`src/rtl/cond_pkg.sv`:
```
// Shared definitions for the Execute-stage condition unit: condition codes,
// flag register bit positions and FlagWrite group indices.
package cond_pkg;

    typedef enum logic [3:0] {
        COND_EQ = 4'b0000,
        COND_NE = 4'b0001,
        COND_CS = 4'b0010,
        COND_CC = 4'b0011,
        COND_MI = 4'b0100,
        COND_PL = 4'b0101,
        COND_VS = 4'b0110,
        COND_VC = 4'b0111,
        COND_HI = 4'b1000,
        COND_LS = 4'b1001,
        COND_GE = 4'b1010,
        COND_LT = 4'b1011,
        COND_GT = 4'b1100,
        COND_LE = 4'b1101,
        COND_AL = 4'b1110,
        COND_NV = 4'b1111
    } cond_e;

    localparam int unsigned FLAGS_W = 5;
    localparam int unsigned FLAG_N  = 4;
    localparam int unsigned FLAG_Z  = 3;
    localparam int unsigned FLAG_C  = 2;
    localparam int unsigned FLAG_V  = 1;
    localparam int unsigned FLAG_Q  = 0;

    localparam int unsigned FW_NZ = 1;
    localparam int unsigned FW_CV = 0;

endpackage

```
`src/rtl/cond_check.sv`:
```
// Purely combinational condition-field evaluator against {N,Z,C,V}.
module cond_check (
    input  logic [3:0] CondE,
    input  logic [3:0] NZCV,
    output logic       CondEx
);
    import cond_pkg::*;

    logic n, z, c, v;

    always_comb begin
        {n, z, c, v} = NZCV;
        CondEx = 1'b0;
        case (cond_e'(CondE))
            COND_EQ: CondEx = z;
            COND_NE: CondEx = ~z;
            COND_CS: CondEx = c;
            COND_CC: CondEx = ~c;
            COND_MI: CondEx = n;
            COND_PL: CondEx = ~n;
            COND_VS: CondEx = v;
            COND_VC: CondEx = ~v;
            COND_HI: CondEx = c & ~z;
            COND_LS: CondEx = ~c | z;
            COND_GE: CondEx = (n == v);
            COND_LT: CondEx = (n != v);
            COND_GT: CondEx = ~z & (n == v);
            COND_LE: CondEx = z | (n != v);
            COND_AL: CondEx = 1'b1;
            default: CondEx = 1'b0;
        endcase
    end

endmodule

```
`src/rtl/cond_unit.sv`:
```
// Execute-stage condition/flag unit: flag register, condition gating, sticky Q.
// Optional COND_SATURATION_EN enables Q tracking and the saturation counter.
module cond_unit #(
    parameter int unsigned SAT_CNT_W = 16
) (
    input  logic                 clk,
    input  logic                 reset,
    input  logic                 ValidE,
    input  logic                 StallE,
    input  logic                 FlushE,
    input  logic [3:0]           CondE,
    input  logic [1:0]           FlagWriteE,
    input  logic                 QOpE,
    input  logic [4:0]           ALUFlags,
    input  logic                 QClear,
    input  logic                 RegWriteE,
    input  logic                 MemWriteE,
    input  logic                 PCSE,
    output logic                 RegWrite,
    output logic                 MemWrite,
    output logic                 PCSrc,
    output logic                 CondEx,
    output logic [4:0]           Flags,
    output logic [SAT_CNT_W-1:0] SatCount
);
    import cond_pkg::*;

    logic [FLAGS_W-1:0] flags_q, flags_d;
    logic               cond_ex;
    logic               go;
    logic               issue;

    cond_check u_cond_check (
        .CondE  (CondE),
        .NZCV   (flags_q[FLAG_N:FLAG_V]),
        .CondEx (cond_ex)
    );

    // Stall does not gate the control outputs; the downstream register holds them.
    always_comb begin
        issue    = ValidE & cond_ex & ~FlushE;
        go       = issue & ~StallE;
        CondEx   = cond_ex;
        RegWrite = RegWriteE & issue;
        MemWrite = MemWriteE & issue;
        PCSrc    = PCSE & issue;
    end

`ifdef COND_SATURATION_EN
    logic                 q_set;
    logic [SAT_CNT_W-1:0] sat_q, sat_d;

    // Set beats clear for both Q and the counter; a same-cycle clear+set yields 1.
    always_comb begin
        q_set   = go & QOpE & ALUFlags[FLAG_Q];
        flags_d = flags_q;
        sat_d   = sat_q;
        if (go & FlagWriteE[FW_NZ]) begin
            flags_d[FLAG_N] = ALUFlags[FLAG_N];
            flags_d[FLAG_Z] = ALUFlags[FLAG_Z];
        end
        if (go & FlagWriteE[FW_CV]) begin
            flags_d[FLAG_C] = ALUFlags[FLAG_C];
            flags_d[FLAG_V] = ALUFlags[FLAG_V];
        end
        if (QClear) begin
            flags_d[FLAG_Q] = 1'b0;
            sat_d           = '0;
        end
        if (q_set) begin
            flags_d[FLAG_Q] = 1'b1;
            if (QClear) begin
                sat_d = SAT_CNT_W'(1);
            end else if (sat_q != '1) begin
                sat_d = sat_q + SAT_CNT_W'(1);
            end
        end
    end

    always_ff @(posedge clk or posedge reset) begin
        if (reset) begin
            sat_q <= '0;
        end else begin
            sat_q <= sat_d;
        end
    end

    assign SatCount = sat_q;
`else
    logic unused_sat_inputs;

    always_comb begin
        flags_d = flags_q;
        if (go & FlagWriteE[FW_NZ]) begin
            flags_d[FLAG_N] = ALUFlags[FLAG_N];
            flags_d[FLAG_Z] = ALUFlags[FLAG_Z];
        end
        if (go & FlagWriteE[FW_CV]) begin
            flags_d[FLAG_C] = ALUFlags[FLAG_C];
            flags_d[FLAG_V] = ALUFlags[FLAG_V];
        end
        flags_d[FLAG_Q] = 1'b0;
    end

    assign unused_sat_inputs = ^{QOpE, ALUFlags[FLAG_Q], QClear};
    assign SatCount          = '0;
`endif

    always_ff @(posedge clk or posedge reset) begin
        if (reset) begin
            flags_q <= '0;
        end else begin
            flags_q <= flags_d;
        end
    end

    assign Flags = flags_q;

endmodule

```
`config.mk`:
```
export PLATFORM = ihp-sg13g2
export DESIGN_NAME = cond_unit
export DESIGN_NICKNAME = d
export VERILOG_FILES = /design/src/rtl/cond_pkg.sv /design/src/rtl/cond_check.sv /design/src/rtl/cond_unit.sv
export SDC_FILE = /design/constraint.sdc
export NUM_CORES = 1
export LEC_CHECK = 0
export BUFFER_PORTS_ARGS = -buffer_cell sg13g2_buf_2
export CORE_AREA = 20 20 83 86
export CTS_CLUSTER_DIAMETER = 150
export DETAILED_ROUTE_END_ITERATION = 8
export DIE_AREA = 0 0 103 106
export PLACE_DENSITY = 0.6
export SLEW_MARGIN = 15
export SYNTH_ARGS = -nofsm -noshare
export SYNTH_HDL_FRONTEND = slang
export SYNTH_SLANG_ARGS = --single-unit
```
`constraint.sdc`:
```
create_clock -name clk -period 1.2 [get_ports clk]
set_input_delay 0.12 -clock clk [delete_from_list [all_inputs] [get_ports clk]]
set_output_delay 0.12 -clock clk [all_outputs]
set_load 0.01 [all_outputs]
```
`ihp-sg13g2_excerpts/config.mk`:
```
# Some lines of ihp-sg13g2/config.mk
# The design's config.mk overrides what is set with ?=.
export DONT_USE_CELLS += \
sg13g2_lgcp_1 \
sg13g2_sighold \
sg13g2_slgcp_1 \
sg13g2_dfrbp_2
export MIN_ROUTING_LAYER    ?= Metal2
export MAX_ROUTING_LAYER    ?= Metal5
```
`ihp-sg13g2_excerpts/tech.lef`:
```
# Some lines of ihp-sg13g2/lef/sg13g2_tech.lef
LAYER Metal1
  TYPE ROUTING ;
  DIRECTION HORIZONTAL ;
  PITCH 0.42 ;
  WIDTH 0.16 ;
END Metal1
LAYER Metal2
  TYPE ROUTING ;
  DIRECTION VERTICAL ;
  PITCH 0.48 ;
  WIDTH 0.20 ;
END Metal2
LAYER Metal3
  TYPE ROUTING ;
  DIRECTION HORIZONTAL ;
  PITCH 0.42 ;
  WIDTH 0.20 ;
END Metal3
LAYER Metal4
  TYPE ROUTING ;
  DIRECTION VERTICAL ;
  PITCH 0.48 ;
  WIDTH 0.20 ;
END Metal4
LAYER Metal5
  TYPE ROUTING ;
  DIRECTION HORIZONTAL ;
  PITCH 0.42 ;
  WIDTH 0.20 ;
END Metal5
# Some lines of ihp-sg13g2/lef/sg13g2_stdcell.lef
SITE CoreSite
  CLASS CORE ;
  SIZE 0.48 BY 3.78 ;
END CoreSite
```
`ihp-sg13g2_excerpts/setRC.tcl`:
```
# Some lines of ihp-sg13g2/setRC.tcl
# Resistance in kohm and capacitance in pF, per um of wire. Final timing uses extracted values instead.
set_layer_rc -layer Metal2 -resistance 2.53519E-03 -capacitance 1.69121E-04
set_layer_rc -layer Metal3 -resistance 1.54329E-03 -capacitance 1.82832E-04
set_layer_rc -layer Metal4 -resistance 6.31424E-04 -capacitance 1.66454E-04
set_layer_rc -layer Metal5 -resistance 6.84051E-04 -capacitance 8.57431E-05
set_wire_rc -signal -resistance 2.07259E-03 -capacitance 1.73072E-04
set_wire_rc -clock -resistance 2.48603E-03 -capacitance 1.44812E-04
```
`ihp-sg13g2_excerpts/cells.lib`:
```
/* Parts of the Liberty data used for synthesis and timing (excerpt, values as in the source).
   Cells: for some kinds of gate, the type with the most total area after synthesis. Some cells of
   the worst setup path after layout are included. Some of that path's arcs have their delay table,
   with only the index points near the path's slews and loads. Of an arc's conditions, only those
   that set its delay on the path are kept. Other cells, attributes and tables are omitted. */
/* ihp-sg13g2/lib/sg13g2_stdcell_typ_1p20V_25C.lib */
library (sg13g2_stdcell_typ_1p20V_25C) {
  delay_model : table_lookup;
  capacitive_load_unit (1,pf);
  leakage_power_unit : "1pW";
  time_unit : "1ns";
  voltage_unit : "1V";
  nom_temperature : 25;
  nom_voltage : 1.2;
  operating_conditions (sg13g2_stdcell_typ_1p20V_25C) {
    process : 1;
    temperature : 25;
    voltage : 1.2;
  }
  lu_table_template (TIMING_DELAY_7x7ds1) {
    variable_1 : input_net_transition;
    variable_2 : total_output_net_capacitance;
  }
  cell (sg13g2_and2_1) {
    area : 9.072;
    pin (X) {
      direction : "output";
      function : "(A*B)";
      max_capacitance : 0.3;
      timing () {
        related_pin : "B";
        timing_sense : positive_unate;
        timing_type : combinational;
        cell_rise (TIMING_DELAY_7x7ds1) {
          index_1 ("0.0186, 0.0966");
          index_2 ("0.001, 0.0234");
          values ( \
            "0.0708644, 0.139707", \
            "0.101782, 0.171414" \
          );
        }
      }
    }
    pin (A) {
      direction : "input";
      capacitance : 0.00254256;
    }
    pin (B) {
      direction : "input";
      capacitance : 0.00253612;
    }
  }
  cell (sg13g2_buf_1) {
    area : 7.2576;
    cell_leakage_power : 110.317;
    pin (X) {
      direction : "output";
      function : "A";
      max_capacitance : 0.3;
    }
    pin (A) {
      direction : "input";
      capacitance : 0.00226339;
    }
  }
  cell (sg13g2_buf_2) {
    area : 9.072;
    pin (X) {
      direction : "output";
      function : "A";
      max_capacitance : 0.6;
      timing () {
        related_pin : "A";
        timing_sense : positive_unate;
        timing_type : combinational;
        cell_fall (TIMING_DELAY_7x7ds1) {
          index_1 ("0.0186, 0.0966");
          index_2 ("0.001, 0.0468");
          values ( \
            "0.0610477, 0.122568", \
            "0.0973287, 0.160149" \
          );
        }
      }
    }
    pin (A) {
      direction : "input";
      capacitance : 0.00261926;
    }
  }
  cell (sg13g2_dfrbpq_1) {
    area : 48.9888;
    cell_leakage_power : 510.516;
    pin (Q) {
      direction : "output";
      function : "IQ";
      max_capacitance : 0.3;
    }
    pin (CLK) {
      direction : "input";
      capacitance : 0.00276968;
    }
    pin (D) {
      direction : "input";
      capacitance : 0.00141962;
    }
    pin (RESET_B) {
      direction : "input";
      capacitance : 0.00508666;
    }
    ff (IQ,IQN) {
      clear : "RESET_B'";
      clocked_on : "CLK";
      next_state : "D";
    }
  }
  cell (sg13g2_mux2_1) {
    area : 18.144;
    cell_leakage_power : 246.339;
    pin (X) {
      direction : "output";
      function : "(!S*A0)+(S*A1)";
      max_capacitance : 0.3;
    }
    pin (A0) {
      direction : "input";
      capacitance : 0.00278055;
    }
    pin (A1) {
      direction : "input";
      capacitance : 0.00288461;
    }
    pin (S) {
      direction : "input";
      capacitance : 0.00505031;
    }
  }
  cell (sg13g2_o21ai_1) {
    area : 9.072;
    pin (Y) {
      direction : "output";
      function : "!((A1+A2)*B1)";
      max_capacitance : 0.3;
      timing () {
        related_pin : "A2";
        timing_sense : negative_unate;
        timing_type : combinational;
        cell_fall (TIMING_DELAY_7x7ds1) {
          index_1 ("0.0966, 0.174");
          index_2 ("0.001, 0.0234");
          values ( \
            "0.0625656, 0.168741", \
            "0.0752713, 0.197652" \
          );
        }
      }
    }
    pin (A1) {
      direction : "input";
      capacitance : 0.00337155;
    }
    pin (A2) {
      direction : "input";
      capacitance : 0.0033406;
    }
    pin (B1) {
      direction : "input";
      capacitance : 0.00320963;
    }
  }
  cell (sg13g2_xnor2_1) {
    area : 14.5152;
    pin (Y) {
      direction : "output";
      function : "!(A^B)";
      max_capacitance : 0.3;
      timing () {
        related_pin : "B";
        timing_sense : positive_unate;
        timing_type : combinational;
        when : "A";
        cell_fall (TIMING_DELAY_7x7ds1) {
          index_1 ("0.0186, 0.0966");
          index_2 ("0.001, 0.0234, 0.039");
          values ( \
            "0.0719399, 0.16319, 0.226812", \
            "0.103958, 0.197621, 0.261463" \
          );
        }
      }
    }
    pin (A) {
      direction : "input";
      capacitance : 0.00562179;
    }
    pin (B) {
      direction : "input";
      capacitance : 0.00508831;
    }
  }
}
```
-- Use of the excerpt's cells after synthesis
- cells by type (cell ; number ; area (µm²)):
    dfrbpq_1 ; 4 ; 196.0
    buf_1 ; 17 ; 123.4
    mux2_1 ; 5 ; 90.7
    o21ai_1 ; 5 ; 45.4
    xnor2_1 ; 3 ; 43.5
    and2_1 ; 3 ; 27.2
    types not in the excerpt (12) ; 26 ; 248.6
    all cells ; 63 ; 774.7

-- Worst setup path after layout, arc by arc
Extracted parasitics: loads include the wires, and delays are computed at the effective capacitance, not at the whole load.
- path type: register -> output
- launch clock arrival: 0.1337 ns
- arc by arc (cell ; arc ; edges ; wire delay to the input (ns) ; input slew (ns) ; load capacitance (pF) ; cell delay (ns)):
    dfrbpq_2 ; CLK->Q ; rise->fall ; 0.0000 ; 0.0295 ; 0.0158 ; 0.1920
    xnor2_1 ; B->Y ; fall->fall ; 0.0002 ; 0.0371 ; 0.0072 ; 0.1048
    buf_2 ; A->X ; fall->fall ; 0.0000 ; 0.0613 ; 0.0078 ; 0.0902
    xnor2_1 ; B->Y ; fall->fall ; 0.0001 ; 0.0263 ; 0.0047 ; 0.0901
    o21ai_1 ; A1->Y ; fall->rise ; 0.0000 ; 0.0497 ; 0.0105 ; 0.1454
    o21ai_1 ; A2->Y ; rise->fall ; 0.0001 ; 0.1359 ; 0.0115 ; 0.1225
    a21oi_2 ; A2->Y ; fall->rise ; 0.0001 ; 0.0870 ; 0.0131 ; 0.1120
    and2_1 ; B->X ; rise->rise ; 0.0001 ; 0.0822 ; 0.0040 ; 0.1054
    buf_2 ; A->X ; rise->rise ; 0.0000 ; 0.0309 ; 0.0175 ; 0.0871
- data arrival time: 1.1843 ns
- data required time: 1.0800 ns
- setup slack: -0.1043 ns

==> qor.txt <==
crit path from = Flags[1]
total track usage = 0.0302
total power = 0.000815 W
R2R Path End = Flags[2]
crit path max fanout = 3
Layout Nets = 125
Clock Latency Late Sink = 0.13 ns
crit end category = output pin
sequential share of the synthesized area = 0.253
R2R Setup Slk = -0.02 ns
max cap viols = 0
Worst path depth = 8
Max rail drop VDD = 5.55 mV
Final min period = 1.30 ns
total clock buffers created by CTS = 3
area leader, netlist = dfrbpq_1
RSZ-0062 raised after global routing = true
leak pwr = 166 nW
Final Setup Violations = 8
Num Clock Sinks = 4
max-slew violation count = 0
IO Pins = 46
worst slack, placed = -0.0514 ns
initial DRC count = 15
HPWL after DPL = 2030 microns
Hold-fix buffers, CTS = 0
Reg2Reg Launch Point = Flags[1]
Filler Cell Count = 276
CP delay by family, top = compound AO/OA/AOI/OAI gates
WP data arrival = 1.18 ns
failing checks = negative setup slack
Die X = 103 microns
crit path kind = flip-flop to output pin
num rows = 16
Syn Area/Cell = 12.3 sq um
hold path depth = 2
Setup crit end = MemWrite
Worst Path Required = 1.08 ns
setup ws final = -0.104 ns
Tcrit/Tclk final = 1.09
total gr overflow = 0
hold_ws = 0.174 ns
Routed Wire Length = 2360 microns
max-fanout violation count = 0
Pre-antenna DRT Iters = 4
initial antenna violation count = 0
CTS clock-pin slew for the worst setup and hold paths = 0.03 ns
synth warn = 1
Initial Util = 0.205
cell depth of the worst flop-to-flop path = 7
CP Cell Sequence = xnor2_1, buf_2, xnor2_1, o21ai_1, o21ai_1, a21oi_2, and2_1, buf_2
port buffer count = 25
vias in the first global route = 496
drt drc = 0
tap cells = 0
Layout Area Growth over Synthesis = 48.0%
Pwr per Cell Area = 711 nW/um^2
Vias = 451
Worst Max-Slew Pin Slew = 0.178 ns
Mapped Cells = 63
core area = 3770 sq um
area share of the largest cell type after synthesis = 0.253
Cell Area, Synth = 775 sq um
Vias/cell = 4.42
startpoint types = flip-flop
max incr delay on CP = 0.19 ns
first-pass GRT wire length = 3410 microns
HP Class = primary input to flip-flop
final hold violation count = 0
antenna viol nets, final = 0
ys flop type = dfrbpq_1
max_slew headroom = 0.929
CTS Root Cell = buf_2
run status = finished, violations left
die area = 10,900 sq um
FF+latch count, synth = 4
pin count of the biggest net entering global routing = 7
GPL Wtd Cong = 0.576
synth top area cells = dfrbpq_1 25%, buf_1 16%, mux2_1 12%
clock buffer depth = 2
Diodes inserted = 0
fmax = 767 MHz
H-tree levels = 1
WL/cell = 23.1 microns
Die Height = 106 microns
max reg flops = 4
CP max stage cell = dfrbpq_2
layout cell share with drive strength beyond 1 = 0.373
Final Skew = 0.000911 ns
CTS tree = done
CP bufs+invs = 2
Cell variety after synth = 18
cell type report:
cell class / count / area (sq um) / share of cell area
multi-input cells: 36 / 434 / 0.378
inverters: 5 / 29.0 / 0.0253
flip-flops and latches: 4 / 200 / 0.174
clock buffers: 3 / 27.2 / 0.0237
repair buffers: 37 / 334 / 0.291
tie cells: 17 / 123 / 0.108
synthesized netlist by cell type (all sizes together) (2+ instances only):
cell type / n
a21oi: 2
and2: 3
buf: 17
dfrbpq: 4
inv: 5
mux2: 5
nand2: 4
nand2b: 3
nand4: 4
nor2: 2
nor2b: 2
o21ai: 5
xnor2: 3
how the worst min path moves through the flow:
stage,end,startpoint,slack (ns)
6_report,Flags[3],ALUFlags[3],0.17
5_1_grt,Flags[3],ALUFlags[3],0.17
4_1_cts,Flags[3],ALUFlags[3],0.17
3_5_place_dp,Flags[3],ALUFlags[3],0.31
3_3_place_gp,Flags[1],ALUFlags[1],0.31
2_1_floorplan,Flags[1],ALUFlags[1],0.25
kinds of logic (layout without fill, tap and decap cells):
kind of cell | count (synthesis) | in the layout | share of synthesized area
mux | 6 | 6 | 0.166
buf+inv | 22 | 45 | 0.194
xor+xnor | 3 | 3 | 0.0562
flops | 4 | 4 | 0.253
other cells | 1 | 17 | 0.00937
simple gates | 20 | 20 | 0.239
compound gates | 7 | 7 | 0.0820
worst reg2reg max path: stages (launching register included):
cell and delay (ns):
dfrbpq_2 0.19, mux4_1 0.20, xnor2_1 0.10, o21ai_1 0.12, buf_1 0.11, nand4_1 0.09, o21ai_1 0.10, mux2_1 0.20
through the flow:
stage / area (sq um) / util / instances / TNS (ns)
finish: 1150 / 0.304 / 102 / -0.396
global route: 1150 / 0.304 / 102 / -1.22
CTS: 1110 / 0.295 / 101 / -0.402
detailed placement: 1050 / 0.279 / 95 / -0.301
global placement: 1050 / 0.279 / 95 / -0.319
floorplan: 891 / - / 79 / 0
report_power, final:
part | internal, W | switching, W
Sequential | 0.000274 | 0.0000290
Combinational | 0.000244 | 0.000188
Clock | 0.0000487 | 0.0000318
Total | 0.000566 | 0.000249
what timing repair did:
item	4_1_cts	5_1_grt
gates cloned	0	0
setup buffers	3	2
setup endpoints to repair	8	8
pin swaps	8	8
resized for setup	4	6
layout by cell type, fill, tap and decap left out, drive strengths merged:
cell    netlist  layout
o21ai         5       5
nor2          2       2
nand2         4       4
nor2b         2       2
buf          17      40
tielo         1      17
mux4          1       1
dfrbpq        4       4
nand4         4       4
nand2b        3       3
xnor2         3       3
a21oi         2       2
nand3         1       1
inv           5       5
and2          3       3
mux2          5       5
and3          1       1
metal layers:
layer   vias up  wire length [microns]  part of all wire  global-route usage
Metal3        2                    993              0.42              0.0438
Metal2      192                   1360              0.58              0.0828
Metal4        0                      2           0.00085                   0
Metal1      257                      -                 -                   -
Metal5        -                      0                 0                   0
No activity file was read; power rests on OpenSTA's default activity.
